===== config.mk =====
export PLATFORM = asap7
export DESIGN_NAME = bnn_layer_sequencer
export DESIGN_NICKNAME = d
export VERILOG_FILES = /design/src/rtl/bnn_layer_sequencer.sv
export SDC_FILE = /design/constraint.sdc
export NUM_CORES = 2
export LEC_CHECK = 0
export BUFFER_PORTS_ARGS = -buffer_cell BUFx2_ASAP7_75t_R
export CAP_MARGIN = 20
export CORE_AREA = 2.5 2.5 38.1 38.3
export CORNER = WC
export CTS_CLUSTER_SIZE = 25
export DETAILED_ROUTE_END_ITERATION = 6
export DIE_AREA = 0 0 40.6 40.8
export GPL_TIMING_DRIVEN = 0
export PLACE_DENSITY_LB_ADDON = 0.12
export SLEW_MARGIN = 20
export SYNTH_ARGS = -nofsm -noshare
export SYNTH_HDL_FRONTEND = slang
export SYNTH_SLANG_ARGS = --single-unit

===== constraint.sdc =====
# times in ps, capacitances in fF
create_clock -name clk -period 12930 [get_ports clk]
set_input_delay 1939.5 -clock clk [delete_from_list [all_inputs] [get_ports clk]]
set_output_delay 1939.5 -clock clk [all_outputs]
set_load 5 [all_outputs]

===== src/rtl/bnn_layer_sequencer.sv =====
// Runs one inference at a time through a chain of BNN layer engines: each layer is
// held in clear until its predecessor is done, and the last layer's result is captured.
module bnn_layer_sequencer #(
    parameter int NUM_LAYERS = 2,
    parameter int IN_WIDTH   = 512,
    parameter int OUT_WIDTH  = 64,
    parameter int TIMEOUT    = 4096,
    parameter int CNT_WIDTH  = 16
) (
    input  logic                  clk,
    input  logic                  reset,
    input  logic                  in_valid,
    output logic                  in_ready,
    input  logic [IN_WIDTH-1:0]   in_data,
    output logic [IN_WIDTH-1:0]   in_buf,
    output logic [NUM_LAYERS-1:0] layer_clr,
    input  logic [NUM_LAYERS-1:0] layer_done,
    input  logic [OUT_WIDTH-1:0]  final_out,
    output logic                  out_valid,
    input  logic                  out_ready,
    output logic [OUT_WIDTH-1:0]  out_data,
    output logic                  busy,
    output logic                  err_timeout,
    output logic [CNT_WIDTH-1:0]  cycles_last
);
    localparam int IDX_W = (NUM_LAYERS > 1) ? $clog2(NUM_LAYERS) : 1;
    localparam int TMR_W = $clog2(TIMEOUT);
    localparam logic [IDX_W-1:0] LAST_IDX = IDX_W'(NUM_LAYERS - 1);
    localparam logic [TMR_W-1:0] TMR_MAX  = TMR_W'(TIMEOUT - 1);

    typedef enum logic [1:0] {IDLE, RUN, OUT} state_t;

    state_t                state, state_n;
    logic [IDX_W-1:0]      idx, idx_n;
    logic [TMR_W-1:0]      timer, timer_n;
    logic [CNT_WIDTH-1:0]  lat, lat_n, lat_inc;
    logic [IN_WIDTH-1:0]   in_buf_n;
    logic [OUT_WIDTH-1:0]  out_data_n;
    logic                  out_valid_n, err_n;
    logic [CNT_WIDTH-1:0]  cycles_n;
    logic [NUM_LAYERS-1:0] clr_n;

    assign lat_inc = (lat == '1) ? lat : lat + 1'b1;

    always_ff @(posedge clk or posedge reset) begin
        if (reset) begin
            state       <= IDLE;
            idx         <= '0;
            timer       <= '0;
            lat         <= '0;
            in_buf      <= '0;
            out_data    <= '0;
            out_valid   <= 1'b0;
            err_timeout <= 1'b0;
            cycles_last <= '0;
            layer_clr   <= '1;
            in_ready    <= 1'b1;
            busy        <= 1'b0;
        end else begin
            state       <= state_n;
            idx         <= idx_n;
            timer       <= timer_n;
            lat         <= lat_n;
            in_buf      <= in_buf_n;
            out_data    <= out_data_n;
            out_valid   <= out_valid_n;
            err_timeout <= err_n;
            cycles_last <= cycles_n;
            layer_clr   <= clr_n;
            // Handshake flags are registered from the next state so they align with it.
            in_ready    <= (state_n == IDLE);
            busy        <= (state_n != IDLE);
        end
    end

    always_comb begin
        state_n     = state;
        idx_n       = idx;
        timer_n     = timer;
        lat_n       = lat;
        in_buf_n    = in_buf;
        out_data_n  = out_data;
        out_valid_n = out_valid;
        err_n       = err_timeout;
        cycles_n    = cycles_last;
        clr_n       = layer_clr;
        case (state)
            IDLE: begin
                clr_n = '1;
                if (in_valid) begin
                    in_buf_n = in_data;
                    idx_n    = '0;
                    clr_n[0] = 1'b0;
                    err_n    = 1'b0;
                    timer_n  = '0;
                    lat_n    = '0;
                    state_n  = RUN;
                end
            end
            RUN: begin
                timer_n = timer + 1'b1;
                lat_n   = lat_inc;
                // A done in the timeout cycle still completes the layer.
                if (layer_done[idx]) begin
                    if (idx != LAST_IDX) begin
                        idx_n        = idx + 1'b1;
                        clr_n[idx_n] = 1'b0;
                        timer_n      = '0;
                    end else begin
                        out_data_n  = final_out;
                        out_valid_n = 1'b1;
                        cycles_n    = lat_inc;
                        state_n     = OUT;
                    end
                end else if (timer == TMR_MAX) begin
                    err_n   = 1'b1;
                    clr_n   = '1;
                    state_n = IDLE;
                end
            end
            OUT: begin
                if (out_ready) begin
                    out_valid_n = 1'b0;
                    clr_n       = '1;
                    state_n     = IDLE;
                end
            end
            default: state_n = IDLE;
        endcase
    end
endmodule


Yosys cells after proc, flatten, opt, wreduce, memory -nomap -nowiden. Cells that the tools add are included.

Bits in registers: 629. Output and inout bits: 598. Logic and storage cells: 80.

$add $sub $neg: 3. Magnitude comparators: 3. Eq/ne operators: 12. Muxes and demuxes: 34. Bitwise logic cells: 2. Reduce and logical (&&, ||, !) cells: 14.

Operators with widths (count): $mux W12 (3); $mux W16 (2); $pmux W16 S2 (1); $pmux W12 S2 (1); $mux W2 (9); $add A16 B1 Y16 const B (1); $eq A16 B16 Y1 const B (1); $add A12 B1 Y12 const B (1); $eq A12 B12 Y1 const B (1); $mux W1 (12); $ne A2 B2 Y1 const B (6); $pmux W2 S3 (2); $reduce_and A4 Y1 (3); $ne A3 B3 Y1 const B (2); $pmux W1 S2 (3); $reduce_and A3 Y1 (2); $reduce_bool A2 Y1 (3); $logic_not A2 Y1 (2); $lt A1 B2 Y1 const B (2); $reduce_and A2 Y1 (2); $reduce_bool A3 Y1 (1); $and A2 B2 Y2 (1); $eq A2 B1 Y1 const B (1); $eq A2 B2 Y1 const B (1); 5 further kinds (5).

Longest topological paths before layout.
Depth in word-level cells: 10. Depth in mapped cells: 8. Mapped depth without buffers: 4.

Least setup slack after synthesis. No wires, ideal clock.

Kind: input to register. From: in in_valid. To: reg in_buf[415]. Data arrival time: 2178.0 ps. Required time: 12895.4 ps. Path slack: 10717.4 ps. Cell stages on the path: 6. Path buffers: 3. Cell sequence: NAND3x1 -> BUFx2 -> BUFx2 -> BUFx2 -> OR2x2 -> OA21x2.

Word-level cells in the longest chain between the ends: 1.

Ends and longest elaborated chain: from (decl) (line 12) `input logic in_valid,`; $reduce_and A2 Y1 (no source line); to (signal assigned) (line 64) `in_buf <= in_buf_n;`; to (decl) (line 15) `output logic [IN_WIDTH-1:0] in_buf,`.

No other way between the ends. A chain may end at the register's enable or synchronous reset.

==> metrics.md <==
| Metric | Value |
|---|---|
| Reg2Reg Capture Point | in_buf[63] |
| Largest cells by area after synthesis | DFFASRHQNx1 58%, OA21x2 15%, OR2x2 12% |
| Max incr delay on CP | 106 ps |
| Hold Crit Endpoint | cycles_last[8] |
| Critical path cell sequence | INVx1 -> BUFx2 |
| Die Area | approximately 1700 sq um |
| DP HPWL | 14,300 um |
| I/O Buffers | ~1,200 |
| Synth Flop Type | DFFASRHQNx1 |
| CP Launch Type | flip-flop |
| Largest net degree at the start of global routing | 32 |
| DRT Pass-1 Iters | 4 |
| Mapped cell area | about 410 sq um |
| Final GP Congestion | ~0.6 |
| Synth top area share | 0.585 |
| Remaining DRCs | 0 |
| Avg Inst Size Synth | 0.148 sq um |
| Most frequent cells after synthesis | 629 x DFFASRHQNx1, 628 x INVx1, 584 x OA21x2, 580 x OR2x2, 152 x BUFx2 |
| Yosys warning count | 1 |
| Fill cells | 6,914 |
| Max-cap violations | 0 |
| Final WL | 16,900 um |
| Core ar. | 1260 sq um |
| WHS | 83.3 ps |
| Vias/cell | 6.46 |
| Initial DRC Count | 587 |
| Post-synth ARST share | 1.00 |
| Kind of end point of the critical path | primary output |
| Status | finished, final reports clean |
| Nets@finish | 5,210 |
| Longest Clk Path Bufs | 3 |
| CTS Root Cell | BUFx8 |
| Top-count cell post-synth | DFFASRHQNx1 |
| TNS Setup | 0 ps |
| TritonCTS clock tree | built |
| Starting Density | 0.325 |
| Post-CTS Setup Inserts | 0 |
| Unrepaired setup endpoints after global routing | no |
| DIE WIDTH | 40.6 um |
| Cts repair resizes | 0 |
| Wirelength per Cell | 3.40 um |
| Worst Path Arrival | approximately 320 ps |
| TritonCTS buffer count | 40 |
| Sequential area share after synthesis | 0.585 |
| Total Routing Usage GR | 0.118 |
| Rows | 131 |
| Worst path slowest cell | DFFASRHQNx1 |
| Antenna fix cells | 0 |
| H-Tree Depth | 2 |
| Multi-input gate area | 130 sq um |
| Min-Delay Path Depth | 1 |
| Post-layout min period | between 2000 and 2500 ps |
| Max-slew violations | 0 |
| First-pass GRT wire length | 22,400 um |
| Final Setup Violations | 0 |
| Worst EP required | 10,991 ps |
| Worst-path maximum fanout | 2 |
| Type of the worst min-delay path | flip-flop to flip-flop |
| Synthesized flop and latch total | 629 |
| Clock Latency Late Sink | 140 ps |
| PwrDens | between 400 and 500 nW/um^2 |
| Slew HR | 0.600 |
| CP delay by family, top | flip-flops |
| Storage element area | 238 sq um |
| Worst path buffer plus inverter count | 2 |
| Worst slew pin tran | 128 ps |
| Die height | 40.8 um |
| Area growth, synth to finish | 36.1% |
| TritonCTS Sinks | 629 |
| ANT nets after route | 0 |
| Leak | roughly 5.5 uW |
| Overflow after GRT | 0 |
| HP Start | cycles_last[8] |
| Share of layout cells above drive strength 1 | 0.566 |
| Hold Vio Cnt, Final | 0 |
| Fmax achieved | 443 MHz |
| Final Skew | roughly 12 ps |
| Vias in the first global route | around 28,000 |
| Synth area leader | DFFASRHQNx1 |
| Clock Pin Slew Worst Setup and Hold Paths | 24 ps |
| Yosys cell types | 35 |
| R2r setup slk | 12,374 ps |
| R2R depth | 7 |
| Vias | 32,200 |
| R2R Path Start | state[0] |
| Mapped Cells | 2,754 |
| I/O pins | 1,180 |
| VDD IR-drop max | 0.127 mV |
| Setup CP Type | flip-flop to primary output |
| Part of the cycle the worst path needs | 0.175 |
| # hold bufs at CTS | 0 |
[worst max-delay path by stage]
stage / start / to / slack (ps) / depth (start not counted)
finish: cycles_last[12] / cycles_last[12] / 10672 / 2
global route: in_buf[100] / in_buf[100] / 10649 / 2
CTS: in_buf[156] / in_buf[156] / 10656 / 2
detailed placement: in_valid / in_buf[63] / 10516 / 7
global placement: reset / layer_clr[0] / 5828 / 2
floorplan: reset / in_ready / 7181 / 1
[state kept, by name (all words and copies together) (netlist names)]
| register | cells |
|---|---|
| busy | 1 |
| state | 2 |
| timer | 12 |
| in_buf | 512 |
| err_timeout | 1 |
| out_valid | 1 |
| in_ready | 1 |
| layer_clr | 2 |
| cycles_last | 16 |
| out_data | 64 |
| lat | 16 |
| idx | 1 |
[stage by stage]
step	power, uW	instances	area (sq um)	setup slack, ps	util
after floorplan	193	3382	435	7181	-
after detailed placement	238	4914	538	10516	0.428
after global placement	240	4889	531	5828	0.422
final	272	4984	555	10673	0.442
after global routing	282	4984	555	10649	0.442
after CTS	275	4984	555	10656	0.442
[layout by cell type (no fill, tap or decap), drive strengths merged, types with 6 or more instances in the layout]
cell       synthesis  routed
BUF              158    1426
AO21              21      21
OA21             584     584
DFFASRHQN        629     629
OR4               11      11
OA211              8       8
INV              628     634
OR2              581     581
AO221              8       8
AND3              10      10
AOI22              7       7
OR3               11      11
AND2              13      13
TIEHI              1     629
NOR2               7       7
AO32              18      18
XNOR2              6       6
NAND2             13      13
OAI21             10      10
[area by class of cell]
class	instances	share of cell area
timing repair buffer	1204	0.168
clock buffer	64	0.0288
multi-input combinational	1338	0.235
tap	328	0.0172
inverter	628	0.0496
buffer	158	0.0210
clock inverter	6	0.000972
sequential	629	0.430
tie	629	0.0496
[logic make-up after synthesis]
kind of cell,Yosys count,share of synthesized area
compound gates,674,0.174
flops,629,0.585
other cells,1,0.000107
buf+inv,786,0.0959
simple gates,658,0.143
xor+xnor,6,0.00236
[per-layer routing]
metal	routed length, um	share of wire	up-vias	global-route usage
M7	0	0	-	0
M5	1980	0.12	10	0.0753
M6	4	0.00024	4	0
M4	2850	0.17	843	0.0969
M1	-	-	11400	-
M3	6740	0.40	2254	0.202
M2	5350	0.32	17700	0.217
[power by group]
part	internal, uW	leakage [uW]	switching, uW
sequential	79.0	1.64	6.24
combinational	56.3	3.54	87.9
clock	20.2	0.347	16.4
total	156	5.53	111
Note: power is estimated with default switching activity, not from simulation.
